$ cat config.mk
export PLATFORM = ihp-sg13g2
export DESIGN_NAME = piece_move_validator
export DESIGN_NICKNAME = d
export VERILOG_FILES = /design/src/rtl/piece_move_validator.sv
export SDC_FILE = /design/constraint.sdc
export NUM_CORES = 1
export LEC_CHECK = 0
export ABC_AREA = 0
export BUFFER_PORTS_ARGS = -buffer_cell sg13g2_buf_1
export CORE_ASPECT_RATIO = 1.1
export CORE_MARGIN = 24
export CORE_UTILIZATION = 30
export DETAILED_ROUTE_END_ITERATION = 10
export MAX_ROUTING_LAYER = Metal4
export PLACE_DENSITY = 0.54
export SLEW_MARGIN = 30
export SYNTH_ARGS = -nofsm -noshare
export SYNTH_HDL_FRONTEND = slang
export SYNTH_SLANG_ARGS = --single-unit
export TNS_END_PERCENT = 20
$ cat constraint.sdc
create_clock -name clk -period 2.1 [get_ports clk]
set_input_delay 0.21 -clock clk [delete_from_list [all_inputs] [get_ports clk]]
set_output_delay 0.21 -clock clk [all_outputs]
set_load 0.02 [all_outputs]
$ cat src/rtl/piece_move_validator.sv
// Owns the active piece's position/rotation and checks each spawn or move request
// against the 6x6 board window, committing or rejecting it two cycles later.
module piece_move_validator #(
  parameter  int BOARD_WIDTH  = 10,
  parameter  int BOARD_HEIGHT = 20,
  localparam int XW           = $clog2(BOARD_WIDTH),
  localparam int YW           = $clog2(BOARD_HEIGHT)
) (
  input  logic            clk,
  input  logic            reset,
  input  logic            spawn_valid,
  input  logic [XW-1:0]   spawn_x,
  input  logic            move_valid,
  input  logic [1:0]      move_op,
  output logic            move_ready,
  input  logic [15:0]     cur_mask,
  input  logic [15:0]     next_mask,
  input  logic [5:0][5:0] window,
  output logic [XW-1:0]   piece_x,
  output logic [YW-1:0]   piece_y,
  output logic [1:0]      piece_rot,
  output logic            piece_active,
  output logic            done,
  output logic            accepted,
  output logic            locked,
  output logic            game_over
);

  typedef enum logic [1:0] {ST_IDLE, ST_SAMPLE, ST_EVAL} state_e;
  typedef enum logic [1:0] {OP_LEFT, OP_RIGHT, OP_DOWN, OP_ROT_CW} move_op_e;

  state_e          state_q, state_d;
  logic            spawn_q, spawn_d;
  move_op_e        op_q, op_d;
  logic [5:0][5:0] window_q, window_d;
  logic [15:0]     cur_q, cur_d;
  logic [15:0]     next_q, next_d;
  logic [XW-1:0]   piece_x_q, piece_x_d;
  logic [YW-1:0]   piece_y_q, piece_y_d;
  logic [1:0]      piece_rot_q, piece_rot_d;
  logic            active_q, active_d;
  logic            game_over_q, game_over_d;

  // Board occupancy under each mask cell for every candidate offset, indexed like the mask.
  logic [15:0] occ_same, occ_left, occ_right, occ_down;
  logic [15:0] mask_sel, occ_sel;
  logic        guard, hit;

  for (genvar c = 0; c < 4; c++) begin : g_col
    for (genvar r = 0; r < 4; r++) begin : g_row
      assign occ_same[4*r+c]  = window_q[c+1][r+1];
      assign occ_left[4*r+c]  = window_q[c][r+1];
      assign occ_right[4*r+c] = window_q[c+2][r+1];
      assign occ_down[4*r+c]  = window_q[c+1][r+2];
    end
  end

  // NOTE: every signal written in an always_comb gets a default first, so no path leaves it unassigned and no latch is inferred.
  always_comb begin
    mask_sel = cur_q;
    occ_sel  = occ_same;
    guard    = 1'b0;
    if (!spawn_q) begin
      unique case (op_q)
        OP_LEFT: begin
          occ_sel = occ_left;
          guard   = (piece_x_q == '0);
        end
        OP_RIGHT: begin
          occ_sel = occ_right;
          guard   = (piece_x_q == XW'(BOARD_WIDTH - 1));
        end
        OP_DOWN: begin
          occ_sel = occ_down;
          guard   = (piece_y_q == YW'(BOARD_HEIGHT - 1));
        end
        OP_ROT_CW: mask_sel = next_q;
      endcase
    end
    hit = guard | (|(mask_sel & occ_sel));
  end

  always_comb begin
    state_d     = state_q;
    spawn_d     = spawn_q;
    op_d        = op_q;
    window_d    = window_q;
    cur_d       = cur_q;
    next_d      = next_q;
    piece_x_d   = piece_x_q;
    piece_y_d   = piece_y_q;
    piece_rot_d = piece_rot_q;
    active_d    = active_q;
    game_over_d = game_over_q;
    done        = 1'b0;
    accepted    = 1'b0;
    locked      = 1'b0;
    move_ready  = !reset && (state_q == ST_IDLE) && !spawn_valid && !game_over_q;

    unique case (state_q)
      ST_IDLE: begin
        if (spawn_valid && !game_over_q) begin
          spawn_d     = 1'b1;
          piece_x_d   = spawn_x;
          piece_y_d   = '0;
          piece_rot_d = '0;
          active_d    = 1'b1;
          state_d     = ST_SAMPLE;
        end else if (move_valid && move_ready && active_q) begin
          spawn_d = 1'b0;
          op_d    = move_op_e'(move_op);
          state_d = ST_SAMPLE;
        end
      end
      ST_SAMPLE: begin
        window_d = window;
        cur_d    = cur_mask;
        next_d   = next_mask;
        state_d  = ST_EVAL;
      end
      ST_EVAL: begin
        done    = 1'b1;
        state_d = ST_IDLE;
        if (spawn_q) begin
          if (hit) begin
            game_over_d = 1'b1;
            active_d    = 1'b0;
          end else begin
            accepted = 1'b1;
          end
        end else if (hit) begin
          if (op_q == OP_DOWN) begin
            locked   = 1'b1;
            active_d = 1'b0;
          end
        end else begin
          accepted = 1'b1;
          unique case (op_q)
            OP_LEFT:   piece_x_d   = piece_x_q - 1'b1;
            OP_RIGHT:  piece_x_d   = piece_x_q + 1'b1;
            OP_DOWN:   piece_y_d   = piece_y_q + 1'b1;
            OP_ROT_CW: piece_rot_d = piece_rot_q + 2'd1;
          endcase
        end
      end
      default: state_d = ST_IDLE;
    endcase

    // A reset landing in EVAL aborts the request without a visible pulse.
    if (reset) begin
      done     = 1'b0;
      accepted = 1'b0;
      locked   = 1'b0;
    end
  end

  // NOTE: sequential state uses non-blocking assignments so every flop samples its pre-edge value.
  always_ff @(posedge clk) begin
    if (reset) begin
      state_q     <= ST_IDLE;
      spawn_q     <= 1'b0;
      op_q        <= OP_LEFT;
      piece_x_q   <= '0;
      piece_y_q   <= '0;
      piece_rot_q <= '0;
      active_q    <= 1'b0;
      game_over_q <= 1'b0;
    end else begin
      state_q     <= state_d;
      spawn_q     <= spawn_d;
      op_q        <= op_d;
      piece_x_q   <= piece_x_d;
      piece_y_q   <= piece_y_d;
      piece_rot_q <= piece_rot_d;
      active_q    <= active_d;
      game_over_q <= game_over_d;
    end
  end

  // NOTE: the snapshot registers carry no reset; SAMPLE always writes them before EVAL reads them.
  always_ff @(posedge clk) begin
    window_q <= window_d;
    cur_q    <= cur_d;
    next_q   <= next_d;
  end

  assign piece_x      = piece_x_q;
  assign piece_y      = piece_y_q;
  assign piece_rot    = piece_rot_q;
  assign piece_active = active_q;
  assign game_over    = game_over_q;

endmodule

==> impl_results.html, run 1 <==
<table>
<tr><th>Metric</th><th>Value</th></tr>
<tr><th colspan="2">STA</th></tr>
<tr><td>Setup repair after global routing missed its margin</td><td>true</td></tr>
<tr><td>Number of failing hold endpoints at the final stage</td><td>0</td></tr>
<tr><td>Achievable frequency</td><td>477.4 MHz</td></tr>
<tr><td>Relative slew margins</td><td>0.8276</td></tr>
<tr><td>Slew of the pin with the lowest slew margin</td><td>approximately 0.43 ns</td></tr>
<tr><td>Final Setup Violations</td><td>0</td></tr>
<tr><td>Final worst slack</td><td>between 0.005 and 0.006 ns</td></tr>
<tr><td>Max-fanout violation count</td><td>1</td></tr>
<tr><td>Clock tree skew after final layout</td><td>between 0.003 and 0.004 ns</td></tr>
<tr><td>Final period util</td><td>0.9975</td></tr>
<tr><td>Final critical delay including setup and external delays</td><td>2.095 ns</td></tr>
<tr><td>Post-route setup TNS</td><td>0 ns</td></tr>
<tr><td>Max-slew violation total from the final report</td><td>0</td></tr>
<tr><th colspan="2">Yosys</th></tr>
<tr><td>Leading post-synthesis cells by cell area</td><td>dfrbpq_1, mux2_1, o21ai_1, nand2b_1, nor2_1</td></tr>
<tr><td>Mux contribution to synthesized area</td><td>0.1720</td></tr>
<tr><td>Main combinational cell family by area after synthesis</td><td>simple AND/OR/NAND/NOR gates</td></tr>
<tr><td>Synth top area share</td><td>0.4766</td></tr>
<tr><td>Netlist area before placement</td><td>0.008018 mm^2</td></tr>
<tr><td>Post-synthesis simple-gate area fraction</td><td>0.1853</td></tr>
<tr><td>Distinct cell type count after synthesis</td><td>30</td></tr>
<tr><td>Mean Syn Cell Area</td><td>approximately 18 um^2</td></tr>
<tr><td>Fraction of the mapped netlist area in compound gates</td><td>0.1045</td></tr>
<tr><td>Flops &amp; latches, synth</td><td>78</td></tr>
<tr><td>Yosys warns</td><td>1</td></tr>
<tr><td>Post-synthesis cell type with the largest combined area</td><td>dfrbpq_1</td></tr>
<tr><td>Sequential share of the synthesized area</td><td>0.4766</td></tr>
<tr><td>Post-Syn Instances</td><td>456</td></tr>
<tr><td>Area share of xor/xnor cells in the synthesized design</td><td>0.003621</td></tr>
<tr><th colspan="2">Global routing</th></tr>
<tr><td>Largest net degree at the start of global routing</td><td>17</td></tr>
<tr><td>Antenna violations before repair</td><td>0</td></tr>
<tr><td>Number of global-route vias before repair</td><td>3924</td></tr>
<tr><td>Global-route wire length before repair</td><td>27300 um</td></tr>
<tr><td>Overflow left after global routing</td><td>0</td></tr>
<tr><td>Total Routing Usage GR</td><td>0.07665</td></tr>
<tr><th colspan="2">Pwr</th></tr>
<tr><td>Total power after layout</td><td>4.769 mW</td></tr>
<tr><td>Worst vdd ir</td><td>5.849 mV</td></tr>
<tr><td>Pwr dens</td><td>roughly 470 mW/mm^2</td></tr>
<tr><td>LEAKAGE</td><td>1027 nW</td></tr>
<tr><th colspan="2">Setup path</th></tr>
<tr><td>Arr. time, crit path</td><td>1.88 ns</td></tr>
<tr><td>Setup CP Type</td><td>reg2out</td></tr>
<tr><td>Required time at the endpoint of the critical path</td><td>1.89 ns</td></tr>
<tr><td>Critical-path cell list</td><td>nand3b_1 -&gt; buf_8 -&gt; mux2_1 -&gt; nand4_1 -&gt; nand4_1 -&gt; or4_1 -&gt; or2_1 -&gt; nor2_2 -&gt; buf_1 -&gt; and2_1 -&gt; buf_8</td></tr>
<tr><td>Crit path max fanout</td><td>8</td></tr>
<tr><td>Slowest-stage cell, CP</td><td>or4_1</td></tr>
<tr><td>Kind of cell with the highest combined delay on the critical path</td><td>simple AND/OR/NAND/NOR gates</td></tr>
<tr><td>Buffers and inverters on the worst path</td><td>3</td></tr>
<tr><td>Highest cell delay on the worst timing path</td><td>roughly 0.23 ns</td></tr>
<tr><td>Type of element launching the critical path</td><td>flip-flop</td></tr>
<tr><td>CP Capture Type</td><td>output port</td></tr>
<tr><th colspan="2">Clock network</th></tr>
<tr><td>Number of H-tree branching levels</td><td>4</td></tr>
<tr><td>Number of buffers between clock root and the deepest sink</td><td>2</td></tr>
<tr><td>Library cell used as clock root buffer</td><td>buf_8</td></tr>
<tr><td>CTS tree</td><td>built</td></tr>
<tr><td>Number of sinks driven by the clock tree</td><td>78</td></tr>
<tr><td>Post-CTS clock slew at the launch and capture registers of the worst setup and hold paths</td><td>0.03 ns</td></tr>
<tr><td>Hold buffer count at CTS</td><td>0</td></tr>
<tr><td>Clock network latency to the later pin of the worst-skew pair</td><td>0.30 ns</td></tr>
<tr><td>Clock buffers created by TritonCTS</td><td>17</td></tr>
<tr><th colspan="2">Die</th></tr>
<tr><td>Number of well taps</td><td>0</td></tr>
<tr><td>Area of the die</td><td>0.04474 mm^2</td></tr>
<tr><td>Row count</td><td>44</td></tr>
<tr><td>Starting density of the core</td><td>0.3100</td></tr>
<tr><td>Core box area</td><td>0.02587 mm^2</td></tr>
<tr><td>Die outline width</td><td>203.9 um</td></tr>
<tr><td>Total I/O pin count</td><td>95</td></tr>
<tr><td>Die height</td><td>219.5 um</td></tr>
<tr><th colspan="2">Routing</th></tr>
<tr><td>DR vias</td><td>3788</td></tr>
<tr><td>Number of antenna-violating nets in the routed design</td><td>0</td></tr>
<tr><td>First-pass iteration count of the detailed router</td><td>4</td></tr>
<tr><td>Detail Route Metal4 WL</td><td>552 um</td></tr>
<tr><td>DRC errors left</td><td>0</td></tr>
<tr><td>Metal3 wire len</td><td>between 8000 and 9000 um</td></tr>
<tr><td>Detailed-route wire length per cell</td><td>26.82 um</td></tr>
<tr><td>Average via count per standard cell</td><td>5.679</td></tr>
<tr><td>Routed Metal2 length</td><td>9318 um</td></tr>
<tr><td>Final WL</td><td>17890 um</td></tr>
<tr><td>Number of DRC markers after the initial detailed-route iteration</td><td>roughly 140</td></tr>
<tr><th colspan="2">Min path</th></tr>
<tr><td>Min-delay worst type</td><td>in2reg</td></tr>
<tr><th colspan="2">Place</th></tr>
<tr><td>Pre-CTS WS</td><td>0.1093 ns</td></tr>
<tr><td>Placed cell count</td><td>between 600 and 700</td></tr>
<tr><td>Estimated wirelength of the detail-placed design</td><td>around 14000 um</td></tr>
<tr><td>Port Buf Inserts</td><td>86</td></tr>
<tr><td>Instance area at placement</td><td>0.009214 mm^2</td></tr>
<tr><td>Final weighted congestion of routability-driven global placement</td><td>0.6479</td></tr>
<tr><th colspan="2">Finish</th></tr>
<tr><td>Count of placed standard cells in the final layout, fillers left out</td><td>667</td></tr>
<tr><td>Final design instance area without fill</td><td>0.01018 mm^2</td></tr>
<tr><td>Ratio of cells with drive above 1 in the final layout</td><td>0.07046</td></tr>
<tr><td>Most frequent standard cell in the layout excluding fill and tap cells</td><td>buf_1</td></tr>
<tr><td>Register Area</td><td>0.003825 mm^2</td></tr>
<tr><td>P&amp;R area growth vs syn</td><td>27.02%</td></tr>
<tr><td>Net count reported at finish</td><td>745</td></tr>
<tr><td>Filler Cell Count</td><td>~1.6k</td></tr>
<tr><td>Multi-input gate area</td><td>between 0.003 and 0.004 mm^2</td></tr>
<tr><td>Most used cells in the layout excluding fill and tap cells</td><td>buf_1, tiehi, dfrbpq_1</td></tr>
<tr><td>Diodes inserted</td><td>0</td></tr>
<tr><th colspan="2">Outcome</th></tr>
<tr><td>Status</td><td>finished with violations</td></tr>
<tr><td>Failing checks</td><td>fanout limit</td></tr>
<tr><th colspan="2">Flow run</th></tr>
<tr><td>Number of max-cap violations</td><td>0</td></tr>
</table>
[registers in the layout (all words and copies together), names as in the netlist]
signal,flops
cur_q,16
next_q,16
occ_down,16
occ_left,7
occ_right,5
piece_y,5
piece_x,4
op_q,2
piece_rot,2
state_q,2
game_over,1
piece_active,1
spawn_q,1
[power by group]
group | switching (mW) | total (mW) | internal (mW)
sequential | 0.148 | 2.52 | 2.37
clock | 0.476 | 1.62 | 1.14
combinational | 0.272 | 0.630 | 0.358
[worst min-delay path, stage by stage]
cell     delay [ns]
buf_1          0.05
nand2_1        0.04
o21ai_1        0.04
[final timing paths]
kind | from | endpoint | slack, ns | depth (start not counted)
min reg2reg | cur_q[12]$_DFFE_PP_ | cur_q[12]$_DFFE_PP_ | 0.31 | 1
min | window[14] | occ_down[1]$_DFFE_PP_ | 0.08 | 3
max | op_q[1]$_SDFFE_PP0P_ | accepted | 0.005 | 11
max reg2reg | op_q[1]$_SDFFE_PP0P_ | piece_x[0]$_SDFFE_PP0P_ | 0.08 | 16
[synth_stat cells, drive strengths merged]
library cell   n
dfrbpq        78
mux2          76
o21ai         44
buf           38
nor2          33
nand2b        26
nor3          18
a21oi         17
nand2         15
nor2b         15
inv           13
a221oi        12
or2           12
and2          10
nand3         10
nand4         10
a22oi          9
nor4           8
or4            4
and3           2
xnor2          2
a21o           1
nand3b         1
or3            1
tiehi          1
[per-layer routing]
metal	part of all wire	global-route usage
Metal4	0.031	0.0002954
Metal3	0.45	0.08904
Metal5	0	-
Metal2	0.52	0.1370
[through the flow]
step,utilization,hold WS [ns]
6_report,0.3937,0.08200
5_1_grt,0.3937,0.06671
4_1_cts,0.3909,0.06939
3_5_place_dp,0.3562,0.3097
3_3_place_gp,0.3562,0.3084
2_1_floorplan,-,0.2968
[cell type report]
type,count,area share
repair buffers,153,0.1188
inverters,13,0.006948
clock inverters,2,0.001069
clock buffers,17,0.07358
flip-flops and latches,78,0.3756
multi-input cells,326,0.3684
tie cells,78,0.05559
[timing repair]
| item | in CTS | in global routing |
|---|---|---|
| setup buffers | 12 | 5 |
| resized for setup | 12 | 13 |
| pin swaps | 8 | 6 |
| endpoints found under the setup margin | 2 | 4 |
[kinds of logic (layout without fill, tap and decap cells)]
kind of cell | after synthesis | after routing
other | 1 | 78
AO/OA/AOI/OAI | 83 | 83
multiplexers | 76 | 76
XOR/XNOR | 2 | 2
buffers and inverters | 51 | 185
flip-flops | 78 | 78
AND/OR/NAND/NOR | 165 | 165
Note: power is estimated with default switching activity, not from simulation.
==> run 2, diff against run 1 <==
Settings changed: CORE_MARGIN 24 to 20, CORE_UTILIZATION 30 to 45, PLACE_DENSITY 0.54 to 0.76.
Clock period 2.1 ns to 1.7 ns, I/O delays scaled along.
==> run 2 against run 1 <==
  * The flow finishes with violations (fanout limit, setup timing)
  * Core utilization rose by 23 points
  * First-iteration DRC count rose by 12%
  * Die area fell by 33%
  * Sequential share of layout area fell by 1.8 points
  * Critical endpoint unchanged
  * Largest cell class unchanged
==> impl_results.html, run 2 (synthesis results as in run 1) <==
<table>
<tr><th>Metric</th><th>Value</th></tr>
<tr><th colspan="2">Routing</th></tr>
<tr><td>Final WL</td><td>17650 um</td></tr>
<tr><td>Average via count per standard cell</td><td>5.652</td></tr>
<tr><td>First-pass iteration count of the detailed router</td><td>4</td></tr>
<tr><td>Number of DRC markers after the initial detailed-route iteration</td><td>160</td></tr>
<tr><td>Number of antenna-violating nets in the routed design</td><td>0</td></tr>
<tr><td>DRC errors left</td><td>0</td></tr>
<tr><td>DR vias</td><td>between 4k and 5k</td></tr>
<tr><td>Detailed-route wire length per cell</td><td>24.75 um</td></tr>
<tr><th colspan="2">Setup path</th></tr>
<tr><td>Reg-to-reg slack, setup</td><td>-0.17 ns</td></tr>
<tr><td>Arr. time, crit path</td><td>approximately 1.9 ns</td></tr>
<tr><td>Required time at the endpoint of the critical path</td><td>1.53 ns</td></tr>
<tr><td>Cells on worst reg2reg path</td><td>11</td></tr>
<tr><td>Setup CP Type</td><td>reg2out</td></tr>
<tr><td>CP Capture Type</td><td>output port</td></tr>
<tr><td>Endpoint of the lowest-slack register-to-register path</td><td>piece_x[1]$_SDFFE_PP0P_</td></tr>
<tr><td>Crit path max fanout</td><td>8</td></tr>
<tr><td>End point of the critical path</td><td>accepted</td></tr>
<tr><td>Worst flop-to-flop path startpoint</td><td>spawn_q$_SDFFE_PP0P_</td></tr>
<tr><td>Critical Path Source</td><td>spawn_q$_SDFFE_PP0P_</td></tr>
<tr><td>Type of element launching the critical path</td><td>flip-flop</td></tr>
<tr><th colspan="2">STA</th></tr>
<tr><td>Achievable frequency</td><td>between 400 and 500 MHz</td></tr>
<tr><td>Final critical delay including setup and external delays</td><td>2.021 ns</td></tr>
<tr><td>Post-route setup TNS</td><td>-2.007 ns</td></tr>
<tr><td>Setup repair after global routing missed its margin</td><td>true</td></tr>
<tr><td>Final Setup Violations</td><td>14</td></tr>
<tr><td>Max-slew violation total from the final report</td><td>0</td></tr>
<tr><td>Max-fanout violation count</td><td>1</td></tr>
<tr><td>Relative slew margins</td><td>0.8442</td></tr>
<tr><td>Clock tree skew after final layout</td><td>roughly 0.0033 ns</td></tr>
<tr><td>Number of failing hold endpoints at the final stage</td><td>0</td></tr>
<tr><td>Hold Slack</td><td>roughly 0.024 ns</td></tr>
<tr><td>Slew of the pin with the lowest slew margin</td><td>between 0.3 and 0.4 ns</td></tr>
<tr><td>Final period util</td><td>1.189</td></tr>
<tr><td>Final worst slack</td><td>-0.3213 ns</td></tr>
<tr><th colspan="2">Die</th></tr>
<tr><td>Total I/O pin count</td><td>95</td></tr>
<tr><td>Die outline width</td><td>167.3 um</td></tr>
<tr><td>Core box area</td><td>0.01724 mm^2</td></tr>
<tr><td>Row count</td><td>36</td></tr>
<tr><td>Starting density of the core</td><td>0.4650</td></tr>
<tr><td>Number of well taps</td><td>0</td></tr>
<tr><td>Die height</td><td>180.0 um</td></tr>
<tr><td>Area of the die</td><td>0.03011 mm^2</td></tr>
<tr><th colspan="2">Clock network</th></tr>
<tr><td>Clock network latency to the later pin of the worst-skew pair</td><td>0.34 ns</td></tr>
<tr><td>Post-CTS clock slew at the launch and capture registers of the worst setup and hold paths</td><td>0.04 ns</td></tr>
<tr><td>Library cell used as clock root buffer</td><td>buf_4</td></tr>
<tr><td>Number of H-tree branching levels</td><td>4</td></tr>
<tr><td>Number of buffers between clock root and the deepest sink</td><td>2</td></tr>
<tr><td>Number of sinks driven by the clock tree</td><td>78</td></tr>
<tr><td>Clock buffers created by TritonCTS</td><td>17</td></tr>
<tr><td>CTS tree</td><td>built</td></tr>
<tr><th colspan="2">Finish</th></tr>
<tr><td>Ratio of cells with drive above 1 in the final layout</td><td>0.08836</td></tr>
<tr><td>Most used cells in the layout excluding fill and tap cells</td><td>buf_1, tiehi, mux2_1</td></tr>
<tr><td>Layout Utilization</td><td>0.6211</td></tr>
<tr><td>P&amp;R area growth vs syn</td><td>33.58%</td></tr>
<tr><td>Filler Cell Count</td><td>883</td></tr>
<tr><td>Most frequent standard cell in the layout excluding fill and tap cells</td><td>buf_1</td></tr>
<tr><td>Count of placed standard cells in the final layout, fillers left out</td><td>713</td></tr>
<tr><td>Net count reported at finish</td><td>between 700 and 800</td></tr>
<tr><td>Diodes inserted</td><td>0</td></tr>
<tr><th colspan="2">Place</th></tr>
<tr><td>Pre-CTS WS</td><td>-0.2074 ns</td></tr>
<tr><td>Placed cell count</td><td>around 650</td></tr>
<tr><td>Estimated wirelength of the detail-placed design</td><td>13780 um</td></tr>
<tr><td>Final weighted congestion of routability-driven global placement</td><td>0.6474</td></tr>
<tr><td>Port Buf Inserts</td><td>86</td></tr>
<tr><th colspan="2">Global routing</th></tr>
<tr><td>Number of global-route vias before repair</td><td>3993</td></tr>
<tr><td>Total Routing Usage GR</td><td>0.1105</td></tr>
<tr><td>Largest net degree at the start of global routing</td><td>17</td></tr>
<tr><td>Global-route wire length before repair</td><td>26760 um</td></tr>
<tr><td>Overflow left after global routing</td><td>0</td></tr>
<tr><td>Antenna violations before repair</td><td>0</td></tr>
<tr><th colspan="2">Min path</th></tr>
<tr><td>Min-delay worst type</td><td>in2reg</td></tr>
<tr><th colspan="2">Flow run</th></tr>
<tr><td>Number of max-cap violations</td><td>0</td></tr>
<tr><th colspan="2">Pwr</th></tr>
<tr><td>Pwr dens</td><td>481.8 mW/mm^2</td></tr>
<tr><td>Worst vdd ir</td><td>5.571 mV</td></tr>
<tr><td>LEAKAGE</td><td>roughly 480 nW</td></tr>
<tr><th colspan="2">Outcome</th></tr>
<tr><td>Failing checks</td><td>fanout limit, setup timing</td></tr>
<tr><td>Status</td><td>finished with violations</td></tr>
</table>
run 2: changes by cell type in the layout (fill, tap and decap cells not counted), moves of 3 or more:
cell           delta
nor2b_2           +3
buf_8            +19
buf_2             -3
buf_16           -14
buf_4             +4
dlygate4sd3_1    +37
buf_1             +3
nor2b_1           -3
run 2: final cells by class:
type / count / area (um^2) / area share
Sequential cell: 78 / 3827 / 0.3573
Tie cell: 78 / 566.1 / 0.05285
Timing Repair Buffer: 199 / 2038 / 0.1902
Inverter: 13 / 70.76 / 0.006607
Clock buffer: 17 / 391.9 / 0.03659
Multi-Input combinational cell: 326 / 3807 / 0.3554
Clock inverter: 2 / 10.89 / 0.001016
run 2: worst min path at each step:
stage / slack (ns) / endpoint / cells after the start / start
floorplan: 0.27 / occ_down[1]$_DFFE_PP_ / 2 / window[14]
global placement: 0.31 / next_q[11]$_DFFE_PP_ / 1 / next_q[11]$_DFFE_PP_
detailed placement: 0.31 / next_q[15]$_DFFE_PP_ / 1 / next_q[15]$_DFFE_PP_
CTS: 0.00005 / occ_right[2]$_DFFE_PP_ / 2 / window[25]
global route: 0.0005 / occ_down[7]$_DFFE_PP_ / 2 / window[27]
finish: 0.02 / occ_left[3]$_DFFE_PP_ / 2 / window[19]
run 2: power breakdown:
| part | total, mW | switching (mW) | internal (mW) |
|---|---|---|---|
| Clock | 1.18 | 0.472 | 0.713 |
| Combinational | 0.854 | 0.352 | 0.502 |
| Sequential | 3.12 | 0.194 | 2.93 |
| Total | 5.16 | 1.02 | 4.14 |
run 2: through the flow:
step / power (mW) / instance area (um^2)
after floorplan: 3.655 / 8577
after global placement: 3.873 / 9386
after detailed placement: 3.907 / 9393
after CTS: 5.133 / 10170
after global routing: 5.379 / 10710
final: 5.161 / 10710
run 2: critical path: stages (launching register included):
cell and delay, ns:
dfrbpq_2 0.20, nand3b_1 0.08, buf_4 0.10, buf_2 0.13, mux2_1 0.22, nand4_1 0.07
o21ai_1 0.08, or4_1 0.23, or2_1 0.13, nor2_2 0.08, and2_1 0.12, buf_8 0.08
run 2: repair_timing:
action	4_1_cts	5_1_grt
setup buffers	7	5
resized for setup	23	16
endpoints found under the setup margin	14	15
pin swaps	8	15
hold buffers	11	26
hold endpoints to repair	11	26
run 2: layer usage:
| layer | vias up | wire length (um) | global-route usage |
|---|---|---|---|
| Metal1 | 2118 | - | - |
| Metal2 | 1814 | 9853 | 0.2190 |
| Metal3 | 98 | 7076 | 0.1119 |
| Metal4 | 0 | 716 | 0.0001545 |
| Metal5 | - | 0 | - |
